===== src/rtl/la_pkg.sv =====
// Shared logic-analyzer definitions used by the trigger, capture and pattern
// generator blocks.
package la_pkg;

  localparam int LA_DATA_W = 8;

  typedef enum logic [1:0] {
    LA_IDLE = 2'd0,
    LA_RUN  = 2'd1,
    LA_TAIL = 2'd2
  } la_state_t;

endpackage


===== src/rtl/la_pattern_ram.sv =====
// Pattern memory: single write port, single registered read port, no reset.
// A write to the address being read returns the new word (write-first).
module la_pattern_ram #(
  parameter int DEPTH_LOG2 = 5,
  parameter int DATA_W     = 8
) (
  input  logic                  CLK,
  input  logic                  WR_EN,
  input  logic [DEPTH_LOG2-1:0] WR_ADDR,
  input  logic [DATA_W-1:0]     WR_DATA,
  input  logic [DEPTH_LOG2-1:0] RD_ADDR,
  output logic [DATA_W-1:0]     RD_DATA
);

  logic [DATA_W-1:0] mem_reg [2**DEPTH_LOG2];

  always_ff @(posedge CLK) begin
    if (WR_EN) begin
      mem_reg[WR_ADDR] <= WR_DATA;
    end
    // Bypass so a START issued on the same edge as a word-0 write sees the new word
    if (WR_EN && (WR_ADDR == RD_ADDR)) begin
      RD_DATA <= WR_DATA;
    end else begin
      RD_DATA <= mem_reg[RD_ADDR];
    end
  end

endmodule


===== src/rtl/la_pattern_gen.sv =====
// LA pattern generator: plays preloaded words onto the LA pins, one per
// CLK_EN strobe, one-shot or looped.
module la_pattern_gen
  import la_pkg::*;
#(
  parameter int DEPTH_LOG2 = 5,
  parameter int DATA_W     = LA_DATA_W
) (
  input  logic                  CLK,
  input  logic                  RST,
  input  logic                  CLK_EN,
  input  logic                  WR_EN,
  input  logic [DEPTH_LOG2-1:0] WR_ADDR,
  input  logic [DATA_W-1:0]     WR_DATA,
  input  logic [DEPTH_LOG2-1:0] LEN,
  input  logic                  LOOP,
  input  logic                  START,
  input  logic                  STOP,
  input  logic [DATA_W-1:0]     IDLE_DATA,
  output logic [DATA_W-1:0]     DATA_OUT,
  output logic                  BUSY,
  output logic                  DONE,
  output logic                  SYNC_OUT
);

  la_state_t             state_reg, state_next;
  logic [DEPTH_LOG2-1:0] ptr_reg, ptr_next;
  logic [DEPTH_LOG2-1:0] lenr_reg, lenr_next;
  logic                  loopr_reg, loopr_next;
  logic [DATA_W-1:0]     data_out_reg, data_out_next;
  logic                  done_reg, done_next;
  logic                  sync_reg, sync_next;
  logic [DATA_W-1:0]     rd_data;

  // Reading at ptr_next keeps rd_data equal to mem[ptr_reg] every cycle
  la_pattern_ram #(
    .DEPTH_LOG2(DEPTH_LOG2),
    .DATA_W    (DATA_W)
  ) u_ram (
    .CLK    (CLK),
    .WR_EN  (WR_EN && (state_reg == LA_IDLE)),
    .WR_ADDR(WR_ADDR),
    .WR_DATA(WR_DATA),
    .RD_ADDR(ptr_next),
    .RD_DATA(rd_data)
  );

  always_ff @(posedge CLK or posedge RST) begin
    if (RST) begin
      state_reg    <= LA_IDLE;
      ptr_reg      <= '0;
      lenr_reg     <= '0;
      loopr_reg    <= 1'b0;
      data_out_reg <= '0;
      done_reg     <= 1'b0;
      sync_reg     <= 1'b0;
    end else begin
      state_reg    <= state_next;
      ptr_reg      <= ptr_next;
      lenr_reg     <= lenr_next;
      loopr_reg    <= loopr_next;
      data_out_reg <= data_out_next;
      done_reg     <= done_next;
      sync_reg     <= sync_next;
    end
  end

  always_comb begin
    state_next    = state_reg;
    ptr_next      = ptr_reg;
    lenr_next     = lenr_reg;
    loopr_next    = loopr_reg;
    data_out_next = data_out_reg;
    done_next     = 1'b0;
    sync_next     = 1'b0;

    case (state_reg)
      LA_IDLE: begin
        data_out_next = IDLE_DATA;
        ptr_next      = '0;
        if (START && !STOP) begin
          lenr_next  = LEN;
          loopr_next = LOOP;
          state_next = LA_RUN;
        end
      end

      LA_RUN: begin
        if (STOP) begin
          data_out_next = IDLE_DATA;
          done_next     = 1'b1;
          ptr_next      = '0;
          state_next    = LA_IDLE;
        end else if (CLK_EN) begin
          data_out_next = rd_data;
          sync_next     = (ptr_reg == '0);
          if (ptr_reg != lenr_reg) begin
            ptr_next = ptr_reg + 1'b1;
          end else if (loopr_reg) begin
            ptr_next = '0;
          end else begin
            // Last word stays on the pins for one more full sample period
            ptr_next   = '0;
            state_next = LA_TAIL;
          end
        end
      end

      LA_TAIL: begin
        if (STOP || CLK_EN) begin
          data_out_next = IDLE_DATA;
          done_next     = 1'b1;
          ptr_next      = '0;
          state_next    = LA_IDLE;
        end
      end

      default: begin
        ptr_next   = '0;
        state_next = LA_IDLE;
      end
    endcase
  end

  assign DATA_OUT = data_out_reg;
  assign BUSY     = (state_reg != LA_IDLE);
  assign DONE     = done_reg;
  assign SYNC_OUT = sync_reg;

endmodule


===== config.mk =====
export PLATFORM = ihp-sg13g2
export DESIGN_NAME = la_pattern_gen
export DESIGN_NICKNAME = d
export VERILOG_FILES = /design/src/rtl/la_pkg.sv /design/src/rtl/la_pattern_ram.sv /design/src/rtl/la_pattern_gen.sv
export SDC_FILE = /design/constraint.sdc
export NUM_CORES = 1
export LEC_CHECK = 0
export BUFFER_PORTS_ARGS = -buffer_cell sg13g2_buf_4
export CORE_MARGIN = 24
export CORE_UTILIZATION = 56
export CTS_BUF_LIST = sg13g2_buf_2 sg13g2_buf_4 sg13g2_buf_8
export DETAILED_ROUTE_END_ITERATION = 8
export PLACE_DENSITY = 0.9
export SYNTH_ARGS = -nofsm -noshare
export SYNTH_HDL_FRONTEND = slang
export SYNTH_SLANG_ARGS = --single-unit
export TNS_END_PERCENT = 1

===== constraint.sdc =====
create_clock -name CLK -period 1.1 [get_ports CLK]
set_input_delay 0.22 -clock CLK [delete_from_list [all_inputs] [get_ports CLK]]
set_output_delay 0.22 -clock CLK [all_outputs]
set_load 0.1 [all_outputs]

* Word-level counts from Yosys, hierarchy flattened
Memories as Yosys holds them, arrays and structs flattened. A register that Yosys moved wholly into a read port is not among the register bits.
Index checks and enable logic that the tools add are counted.
** Word-level totals
- Register bits :: 23
- RAM bits :: 256
- Input port bits :: 33
- Output and inout port bits :: 11
- Word-level logic and storage cells :: 52
- Memories kept :: 1
** Operators by class
- Add/subtract/negate cells :: 1
- Reductions and logical operators :: 11
- Muxes and demuxes :: 24
- Eq/ne operators :: 8
** Memories
- u_ram.mem_reg :: words 32, bits a word 8, read ports 1, clocked after memory_dff 1, wr ports 1, RTL line la_pattern_ram.sv:15 : logic [DATA_W-1:0] mem_reg [2**DEPTH_LOG2];
** Operators with widths (count)
- 8-bit two-way mux :: 3
- 8-bit case mux with 3 select lines :: 1
- 5-bit two-way mux :: 4
- 2-bit two-way mux :: 6
- 5-bit case mux with 2 select lines :: 1
- 3-bit inequality test (second input constant) :: 3
- 1-bit two-way mux :: 7
- 2-bit case mux with 3 select lines :: 1
- 5-bit by 1-bit adder with 5-bit output (second input constant) :: 1
- 5-bit zero test :: 1
- 5-bit inequality test :: 1
- 5-bit AND reduction :: 1
- 3-bit AND reduction :: 1
- 3-bit nonzero test :: 1
- 2-bit by 1-bit equality test with 1-bit output (second input constant) :: 1
- 2-bit equality test (second input constant) :: 1
- 1-bit logical AND :: 2
- 2-bit zero test :: 1
- 2-bit by 1-bit inequality test with 1-bit output (second input constant) :: 1
- 2-bit inequality test (second input constant) :: 1
- 1-bit case mux with 2 select lines :: 1
- 2-bit AND reduction :: 1
- 2-bit nonzero test :: 1
- 1-bit zero test :: 1
- 1-bit logical OR :: 1

* Longest topological paths before layout
Gate-level depths: netlist (run 1).
- Depth in word-level cells :: 5
- Depth in mapped cells :: 8
- Depth with buffers taken out :: 5

* By module
From an unflattened synthesis (run 1), not the netlist that was laid out.
** Unflattened totals
- Cell total of the unflattened synthesis :: 886
- Area, all modules :: 24721.1 µm²
** Modules (own cells, without submodules)
- la_pattern_ram :: seq. area each 12786.1 µm², cells an instance 778, times used 1, area each 22538.4 µm²
- la_pattern_gen :: seq. area each 1126.7 µm², cells an instance 108, times used 1, area each 2182.7 µm²

* Least setup slack after synthesis (run 1)
No wires, ideal clock.
- Path type :: register to register
- From :: register state_reg[0]
- To :: memory u_ram.mem_reg[22][0]
- Data required time :: 977 ps
- Library setup time :: 123 ps
- Cell stages (with the launch flop) :: 9
- Slack :: -46 ps
- Buffers on the path :: 3
- Arrival :: 1023 ps
- Period minus slack after synthesis :: 1146 ps
- Cells stage by stage :: dfrbpq_1 buf_8 nor2_2 nand3_1 or2_2 buf_8 nor2_2 buf_8 mux2_2
** Between the ends
- Cells in the longest elaborated chain, start to end :: 4
** Ends and longest elaborated chain
- start: declaration :: RTL line la_pattern_gen.sv:26 : la_state_t state_reg, state_next;
- start signal: assignment :: RTL line la_pattern_gen.sv:58 : state_reg <= state_next;
- 2-bit zero test :: RTL line la_pattern_gen.sv:41 : .WR_EN (WR_EN && (state_reg == LA_IDLE)),
- 1-bit logical AND :: RTL line la_pattern_gen.sv:41
- 1-bit two-way mux :: RTL line la_pattern_ram.sv:18 : if (WR_EN) begin
- 1-bit two-way mux (not written as such) :: RTL line la_pattern_ram.sv:19 : mem_reg[WR_ADDR] <= WR_DATA;
- end: declaration :: RTL line la_pattern_ram.sv:15
No other way between the ends.

==> results of run 1 <==
[cells in the final DEF, fill, tap and decap left out, drive strengths merged]
cell type,n
mux2,306
dfrbpq,284
buf,268
tiehi,261
mux4,51
nor2,35
o21ai,28
nand2,25
nand3,16
nand2b,14
inv,14
a22oi,12
a21oi,11
a221oi,11
nor3,9
a21o,7
nor2b,7
xor2,5
or2,5
nand4,4
nand3b,3
and2,3
xnor2,2
nor4,2
and4,1
or3,1
[final cells by class]
type	count	area (um^2)	area share
Clock buffer	49	1160	0.0388
Clock inverter	1	10.9	0.000366
Multi-Input combinational cell	558	9580	0.322
Sequential cell	284	13900	0.468
Timing Repair Buffer	219	3120	0.105
Inverter	13	74.4	0.00250
Tie cell	261	1890	0.0637
[worst register-to-register path, stage delays in order (launching register included)]
cell      delay, ns
dfrbpq_2       0.24
buf_8          0.13
mux4_1         0.26
mux2_2         0.18
a221oi_1       0.15
buf_2          0.13
o21ai_1        0.07
[routing by layer]
metal   vias up  global-route usage  routed length [um]
Metal3      201               0.146               20500
Metal5        -                   0                  28
Metal1     4356                   -                   -
Metal4        4             0.00431                1520
Metal2     4118               0.230               24900
[timing repair]
item                                    in CTS  in global routing
gates resized for setup                     34                 16
pin swaps                                   23                 16
endpoints found under the setup margin     269                281
endpoints found under the hold margin        0                  0
cloned                                       0                  0
setup buffers                                3                  0
[cells by family (layout without fill, tap and decap cells)]
| kind of cell | Yosys count | in the layout | share of synthesized area |
|---|---|---|---|
| DFF | 284 | 284 | 0.558 |
| xor gates and xnor gates | 7 | 7 | 0.00407 |
| and+or+nand+nor | 125 | 125 | 0.0450 |
| AOI/OAI and AO/OA | 69 | 69 | 0.0294 |
| buffers and inverters | 120 | 282 | 0.0610 |
| muxes | 357 | 357 | 0.302 |
| other | 1 | 261 | 0.000291 |
[final timing paths]
path	end	cells after the start	startpoint	slack, ns
hold reg to reg	u_ram.mem_reg[18][5]$_DFFE_PP_	1	u_ram.mem_reg[18][5]$_DFFE_PP_	0.32
min in group asynchronous	DATA_OUT[4]$_DFFE_PP0P_	2	RST	0.41
setup / recovery	DATA_OUT[7]$_DFFE_PP0P_	6	flop	-0.17
hold / removal	loopr_reg$_DFFE_PP0P_	2	LOOP	0.13
setup reg to reg	DATA_OUT[7]$_DFFE_PP0P_	6	flop	-0.17
max in group asynchronous	lenr_reg[3]$_DFFE_PP0P_	3	RST	0.55
[per-stage QoR]
stage	hold slack (ns)	total power, mW	util	setup TNS, ns
after detailed placement	0.309	20.0	0.645	-14.30
after CTS	0.103	25.8	0.678	-11.44
final	0.131	25.9	0.679	-15.88
after global placement	0.307	19.9	0.645	-9.77
after floorplan	0.297	19.1	-	-1.17
after global routing	0.0983	26.6	0.679	-28.82
[report_power, final]
group	switching (mW)	internal (mW)	total, mW
sequential	0.737	16.5	17.2
combinational	1.15	1.68	2.84
clock	2.55	3.29	5.84
total	4.44	21.4	25.9
==> results.sh, run 1 <==
export IMPL_root_buffer="buf_8"
export IMPL_fin_cells=1385
export IMPL_fp_dieW_um=259
export IMPL_cts_sinks=284
export IMPL_yosys_cell_count_top_type="dfrbpq_1"
export IMPL_final_nets=1415
export IMPL_power_per_cell_area_mw_per_mm2=870
export IMPL_synth_area_mm2=0.0249
export IMPL_port_buffers=43
export IMPL_ant_nets=0
export IMPL_n_antenna_cell=0
export IMPL_fin_crit_sh=1.15
export IMPL_vias=8679
export IMPL_cp_data_arrival_time_ns=1.43
export IMPL_ys_warn_count=1
export IMPL_gr_usage_all_layers=0.0927
export IMPL_ctsHtreeMaxLevel=3
export IMPL_grt_max_degree=9
export IMPL_slew_headroom=0.876
export IMPL_grt_ovfl_total=0
export IMPL_place_hpwl_mm=34.3
export IMPL_crit_required_ns=1.26
export IMPL_drtPass1Iterations=5
export IMPL_fmax_ghz=0.788
export IMPL_cts_buffers=45
export IMPL_worstPathCellList="buf_8, mux4_1, mux2_2, a221oi_1, buf_2, o21ai_1"
export IMPL_start_kind="flop"
export IMPL_syn_instance_count=963
export IMPL_die_area_mm2=0.0671
export IMPL_place_congestion=0.510
export IMPL_synthFlopType="dfrbpq_1"
export IMPL_syn2layout_area_growth_pct=19.3
export IMPL_yosysTopAreaCell="dfrbpq_1"
export IMPL_grt_first_pass_wirelength_mm=70.4
export IMPL_p_leak_nw=1140
export IMPL_synth_top_area_share=0.558
export IMPL_cp_top_family="multiplexers"
export IMPL_post_route_drc_count=0
export IMPL_post_place_ws_ns=-0.269
export IMPL_slowest_delay_ns=0.25
export IMPL_insertion_delay_ns=0.29
export IMPL_via_per_inst=6.27
export IMPL_place_area_mm2=0.0283
export IMPL_ys_types=36
export IMPL_hold_viol_final=0
export IMPL_wl_per_cell_um=33.9
export IMPL_hp_class="in -> reg"
export IMPL_clock_skew_ns=0.00580
export IMPL_violations="setup timing"
export IMPL_setup_ws_ns=-0.169
export IMPL_setup_viol=172
export IMPL_synthTopCellsByArea="dfrbpq_1, mux2_1, mux4_1"
export IMPL_drive_gt1_frac=0.185
export IMPL_pin_count=44
export IMPL_clk_path_buf_depth=3
export IMPL_worst_pin_slew_ns=0.310
export IMPL_drv_cap=0
export IMPL_largest_reg_flops=256
export IMPL_clkTransAtPathRegs_ns=0.03
export IMPL_slew_viol_final=0
export IMPL_fillers=1757
export IMPL_cts_tree="built"
export IMPL_rsz0062_at_grt="true"
export IMPL_crit_fanout=5
export IMPL_ys_seq_area_frac=0.558
export IMPL_wl_mm=46.9
export IMPL_end_kind="flop"
export IMPL_n_tap_cell=0
export IMPL_drt_initial_drc_count=512
export IMPL_core_area_mm2=0.0438
export IMPL_cts_hold_fix_buffers=0
export IMPL_peakVddDrop_mv=7.51
export IMPL_worst_path_buf_inv=2
export IMPL_floorplan_initialDensity=0.569
export IMPL_place_inst=1332
export IMPL_syn_avg_cell_area_um2=25.9
export IMPL_antenna_found_initial=0
export IMPL_fin_crit_ns=1.27
export IMPL_drv_fanout=0
export IMPL_synth_seq_cells=284
export IMPL_critPathKind="reg -> reg"
export IMPL_die_h_um=259
export IMPL_rows=55
export IMPL_outcome="complete, but fails checks"
export IMPL_stdcell_area_mm2=0.0298
export IMPL_slowest_stage="mux4_1"
export IMPL_grt_pass1_vias=9265
export IMPL_ys_top_cells_by_count="dfrbpq_1, mux2_1, mux4_1"
Power figures use the tool's default switching activity.
==> inputs of run 2 (changes only) <==
Settings changed: CORE_UTILIZATION 56 to 55, CTS_BUF_LIST sg13g2_buf_2 sg13g2_buf_4 sg13g2_buf_8 to unset, PLACE_DENSITY 0.9 to 0.89.
==> run 2 against run 1 <==
The flow still finishes with violations (setup timing). Final cell count up 0.51%. Non-clock buffer count is 7 higher. Setup slack worse by 0.056 ns. Clock-buffer cell count unchanged. Sequential share of layout area decreased by 1.5 points. Clock skew increased by 0.0063 ns. Maximum frequency is 4.2% lower. Utilization increased by 1.7 points. Combinational power is 2% higher. Sequential power barely moved. Via count grew 0.91%. Critical path type unchanged. Largest cell class unchanged. Largest power group unchanged.
==> results.sh, run 2 (synthesis gave the netlist of run 1 again) <==
export IMPL_outcome="complete, but fails checks"
export IMPL_violations="setup timing"
export IMPL_gr_usage_all_layers=0.0930
export IMPL_final_nets=1422
export IMPL_power_per_cell_area_mw_per_mm2=945
export IMPL_cts_buffers=45
export IMPL_holdPathStages=2
export IMPL_cts_sinks=284
export IMPL_wl_per_cell_um=34.9
export IMPL_n_tap_cell=0
export IMPL_clk_path_buf_depth=3
export IMPL_whs_endpoint="lenr_reg[4]$_DFFE_PP0P_"
export IMPL_cts_hold_fix_buffers=0
export IMPL_cp_data_arrival_time_ns=1.51
export IMPL_slowest_stage="mux4_1"
export IMPL_n_antenna_cell=0
export IMPL_ff2ff_path_depth=8
export IMPL_via_per_inst=6.29
export IMPL_worst_path_buf_inv=3
export IMPL_core_area_mm2=0.0442
export IMPL_drt_initial_drc_count=571
export IMPL_slowest_delay_ns=0.24
export IMPL_setup_ws_ns=-0.224
export IMPL_vias=8758
export IMPL_final_cell_mix="dfrbpq_1, mux2_1, tiehi"
export IMPL_peakVddDrop_mv=11.7
export IMPL_cp_top_family="multiplexers"
export IMPL_ctsHtreeMaxLevel=3
export IMPL_clock_skew_ns=0.0121
export IMPL_place_area_mm2=0.0282
export IMPL_stdcell_area_mm2=0.0308
export IMPL_rsz0062_at_grt="true"
export IMPL_end_kind="flop"
export IMPL_clkTransAtPathRegs_ns=0.03
export IMPL_port_buffers=43
export IMPL_hold_viol_final=0
export IMPL_root_buffer="buf_8"
export IMPL_multi_input_area_mm2=0.00959
export IMPL_pin_count=44
export IMPL_drive_gt1_frac=0.187
export IMPL_fp_dieW_um=261
export IMPL_critPathKind="reg -> reg"
export IMPL_fmax_ghz=0.755
export IMPL_post_route_drc_count=0
export IMPL_slew_viol_final=0
export IMPL_grt_pass1_vias=9209
export IMPL_r2r_end="DATA_OUT[0]$_DFFE_PP0P_"
export IMPL_crit_required_ns=1.28
export IMPL_ant_nets=0
export IMPL_setup_viol=199
export IMPL_wl_mm=48.6
export IMPL_rows=55
export IMPL_grt_ovfl_total=0
export IMPL_drtPass1Iterations=7
export IMPL_hold_slack_ns=0.107
export IMPL_fin_util=0.696
export IMPL_worstPathCellList="buf_16, buf_8, buf_8, mux2_1, mux4_1, o21ai_1, a21o_1, o21ai_1"
export IMPL_reg2reg_slack_ns=-0.22
export IMPL_fin_crit_ns=1.32
export IMPL_drv_cap=0
export IMPL_floorplan_initialDensity=0.564
export IMPL_grt_max_degree=9
export IMPL_drv_fanout=0
export IMPL_syn2layout_area_growth_pct=23.4
export IMPL_worst_pin_slew_ns=0.289
export IMPL_place_hpwl_mm=33.9
export IMPL_crit_fanout=8
export IMPL_insertion_delay_ns=0.32
export IMPL_place_congestion=0.526
export IMPL_p_leak_nw=1130
export IMPL_fillers=1704
export IMPL_die_area_mm2=0.0681
export IMPL_antenna_found_initial=0
export IMPL_ff_latch_area_mm2=0.0139
export IMPL_fin_crit_sh=1.20
export IMPL_start_kind="flop"
export IMPL_slew_headroom=0.885
export IMPL_cts_tree="built"
export IMPL_die_h_um=261
export IMPL_largest_reg_flops=256
export IMPL_hold_path_startpoint="LEN[4]"
export IMPL_hp_class="in -> reg"
export IMPL_grt_first_pass_wirelength_mm=72.4
==> run 2: routing by layer <==
metal   track usage  part of all wire  routed length [um]  vias up
Metal2        0.236              0.54               26000     4106
Metal4      0.00422             0.040                1950        2
Metal3        0.142              0.42               20600      287
Metal5            0                 0                   0        -
Metal1            -                 -                   -     4363
==> run 2: final cells by class <==
class | count | share of cell area
clock buffers | 49 | 0.0659
flip-flops and latches | 284 | 0.452
clock inverters | 1 | 0.000354
repair buffers | 226 | 0.106
multi-input cells | 558 | 0.312
tie cells | 261 | 0.0616
inverters | 13 | 0.00236
==> run 2: what timing repair did <==
item                       CTS  global route
pin swaps                   29             9
setup endpoints to repair  267           279
setup buffers               10             2
resized for setup           48            17
==> run 2: how the worst max path moves through the flow <==
stage                                         from                        endpoint  cells past startpoint
after floorplan           state_reg[1]$_DFFE_PP0P_  u_ram.mem_reg[22][0]$_DFFE_PP_                      8
after CTS                                     flop         DATA_OUT[3]$_DFFE_PP0P_                      7
after detailed placement                      flop         DATA_OUT[0]$_DFFE_PP0P_                      6
after global placement                        flop         DATA_OUT[0]$_DFFE_PP0P_                      6
final                                         flop         DATA_OUT[0]$_DFFE_PP0P_                      8
after global routing                          flop         DATA_OUT[7]$_DFFE_PP0P_                      8
==> run 2: worst reg2reg max path: stages, from the launching register on <==
cell      delay, ns
dfrbpq_2       0.21
buf_16         0.09
buf_8          0.08
buf_8          0.08
mux2_1         0.17
mux4_1         0.24
o21ai_1        0.12
a21o_1         0.13
o21ai_1        0.07
==> run 2: power by group <==
| group | internal (mW) | total [mW] | switching, mW |
|---|---|---|---|
| Clock | 5.87 | 8.93 | 3.06 |
| Combinational | 1.70 | 2.89 | 1.19 |
| Sequential | 16.5 | 17.3 | 0.762 |
| Total | 24.1 | 29.1 | 5.01 |
==> run 2: per-stage QoR <==
| stage | setup WS, ns | setup TNS (ns) | std cells | power [mW] |
|---|---|---|---|---|
| 2_1_floorplan | -0.0312 | -1.17 | 1223 | 19.1 |
| 3_3_place_gp | -0.251 | -12.69 | 1330 | 19.8 |
| 3_5_place_dp | -0.292 | -18.83 | 1330 | 20.0 |
| 4_1_cts | -0.217 | -11.43 | 1390 | 28.9 |
| 5_1_grt | -0.269 | -28.27 | 1392 | 29.8 |
| 6_report | -0.224 | -12.58 | 1392 | 29.1 |
==> inputs of run 3 (changes only) <==
Settings changed: BUFFER_PORTS_ARGS -buffer_cell sg13g2_buf_4 to -buffer_cell sg13g2_buf_2.
==> run 3 against run 2 <==
The flow still finishes with violations (setup timing). Final cell count decreased by 0.50%. Sequential cell count unchanged. Largest power group unchanged. Register-to-register slack improved by 0.06 ns.
==> results.sh, run 3 (synthesis gave the netlist of run 1 again) <==
export IMPL_power_per_cell_area_mw_per_mm2=955
export IMPL_p_leak_nw=1150
export IMPL_worst_pin_slew_ns=0.288
export IMPL_wl_per_cell_um=35.0
export IMPL_crit_fanout=8
export IMPL_cts_sinks=284
export IMPL_top_layer="Metal5"
export IMPL_violations="setup timing"
export IMPL_slowest_stage="dfrbpq_2"
export IMPL_cts_buffers=45
export IMPL_place_congestion=0.524
export IMPL_post_place_ws_ns=-0.222
export IMPL_grt_pass1_vias=9241
export IMPL_fin_crit_sh=1.15
export IMPL_reg2reg_slack_ns=-0.17
export IMPL_finalPower_mw=29.0
export IMPL_metal2_length_mm=25.2
export IMPL_final_nets=1415
export IMPL_core_area_mm2=0.0442
export IMPL_drv_cap=0
export IMPL_clkTransAtPathRegs_ns=0.03
export IMPL_cp_num_cells=7
export IMPL_slew_viol_final=0
export IMPL_rsz0062_at_grt="true"
export IMPL_fp_dieW_um=261
export IMPL_outcome="complete, but fails checks"
export IMPL_hp_class="in -> reg"
export IMPL_grt_max_degree=9
export IMPL_fin_crit_ns=1.27
export IMPL_gr_usage_all_layers=0.0923
export IMPL_clock_skew_ns=0.00711
export IMPL_grt_first_pass_wirelength_mm=71.9
export IMPL_die_area_mm2=0.0681
export IMPL_critPathKind="reg -> reg"
export IMPL_whs_endpoint="lenr_reg[3]$_DFFE_PP0P_"
export IMPL_pin_count=44
export IMPL_stdcell_area_mm2=0.0303
export IMPL_drive_gt1_frac=0.188
export IMPL_drt_initial_drc_count=473
export IMPL_hold_viol_final=0
export IMPL_crit_required_ns=1.27
export IMPL_wl_metal3_mm=21.0
export IMPL_peakVddDrop_mv=8.87
export IMPL_end_kind="flop"
export IMPL_worst_path_buf_inv=3
export IMPL_fillers=1712
export IMPL_worstPathCellList="buf_2, buf_8, buf_8, o21ai_1, a221oi_1, a221oi_1, o21ai_1"
export IMPL_holdPathStages=2
export IMPL_cp_top_family="compound AO/OA/AOI/OAI gates"
export IMPL_drv_fanout=0
export IMPL_vias=8735
export IMPL_antenna_found_initial=0
export IMPL_post_route_drc_count=0
export IMPL_fin_setup_tns_ns=-15.74
export IMPL_cp_data_arrival_time_ns=1.44
export IMPL_final_cell_mix="dfrbpq_1, mux2_1, tiehi"
export IMPL_insertion_delay_ns=0.31
export IMPL_start_kind="flop"
export IMPL_ctsHtreeMaxLevel=3
export IMPL_slew_headroom=0.885
export IMPL_rows=55
export IMPL_r2r_end="DATA_OUT[4]$_DFFE_PP0P_"
export IMPL_port_buffers=43
export IMPL_slowest_delay_ns=0.20
export IMPL_ff2ff_path_depth=7
export IMPL_n_antenna_cell=0
export IMPL_wl_mm=48.5
export IMPL_via_per_inst=6.31
export IMPL_ant_nets=0
export IMPL_clk_path_buf_depth=3
export IMPL_wl_metal4_mm=2.31
export IMPL_n_tap_cell=0
export IMPL_grt_ovfl_total=0
export IMPL_die_h_um=261
export IMPL_cts_tree="built"
export IMPL_drtPass1Iterations=5
export IMPL_floorplan_initialDensity=0.564
export IMPL_syn2layout_area_growth_pct=21.6
export IMPL_root_buffer="buf_8"
export IMPL_place_hpwl_mm=34.6
export IMPL_place_area_mm2=0.0279
export IMPL_largest_reg_flops=256
export IMPL_fmax_ghz=0.789
export IMPL_setup_viol=239
export IMPL_hold_path_startpoint="LEN[3]"
export IMPL_setup_ws_ns=-0.168
[run 3: cell types whose count changed in the layout (fill, tap and decap cells not counted), moves of 3 or more]
cell / change
buf_1: -10
buf_4: -43
buf_8: -7
nor2_1: +3
nor2_2: -3
buf_2: +55
[run 3: final cells by class]
class	count	area, um^2	share of cell area
clock inverters	1	10.9	0.000359
clock buffers	49	2030	0.0669
flip-flops and latches	284	13900	0.459
tie cells	261	1890	0.0625
multi-input cells	558	9580	0.316
inverters	13	74.4	0.00245
repair buffers	219	2800	0.0925
[run 3: layer usage]
layer | track usage | vias to the layer above
Metal1 | - | 4336
Metal2 | 0.226 | 4081
Metal3 | 0.146 | 316
Metal4 | 0.00611 | 2
Metal5 | 0 | -
[run 3: power breakdown]
group / switching, mW / internal [mW]
clock: 3.02 / 5.87
combinational: 1.18 / 1.64
sequential: 0.755 / 16.5
[run 3: worst max-delay path by stage]
stage,startpoint,slack [ns],to
2_1_floorplan,state_reg[1]$_DFFE_PP0P_,-0.03,u_ram.mem_reg[22][0]$_DFFE_PP_
5_1_grt,state_reg[0]$_DFFE_PP0P_,-0.23,u_ram.mem_reg[22][6]$_DFFE_PP_
3_3_place_gp,flop,-0.17,DATA_OUT[1]$_DFFE_PP0P_
6_report,flop,-0.17,DATA_OUT[4]$_DFFE_PP0P_
4_1_cts,flop,-0.13,DATA_OUT[3]$_DFFE_PP0P_
3_5_place_dp,flop,-0.22,DATA_OUT[7]$_DFFE_PP0P_
[run 3: repair_timing]
action	CTS	global route
setup endpoints to repair	241	267
hold buffers	0	0
pin swaps	25	12
resized for setup	40	18
setup buffers	0	1
[run 3: metrics by stage]
step | hold WS (ns) | std cells | utilization
floorplan | 0.297 | 1223 | -
global placement | 0.308 | 1334 | 0.632
detailed placement | 0.309 | 1334 | 0.632
CTS | 0.0797 | 1384 | 0.684
global route | 0.0704 | 1385 | 0.686
finish | 0.105 | 1385 | 0.686
[run 3: worst reg2reg max path: stages (launching register included)]
cell and delay (ns):
dfrbpq_2 0.20, buf_2 0.12, buf_8 0.10, buf_8 0.08, o21ai_1 0.17, a221oi_1 0.15, a221oi_1 0.19, o21ai_1 0.11
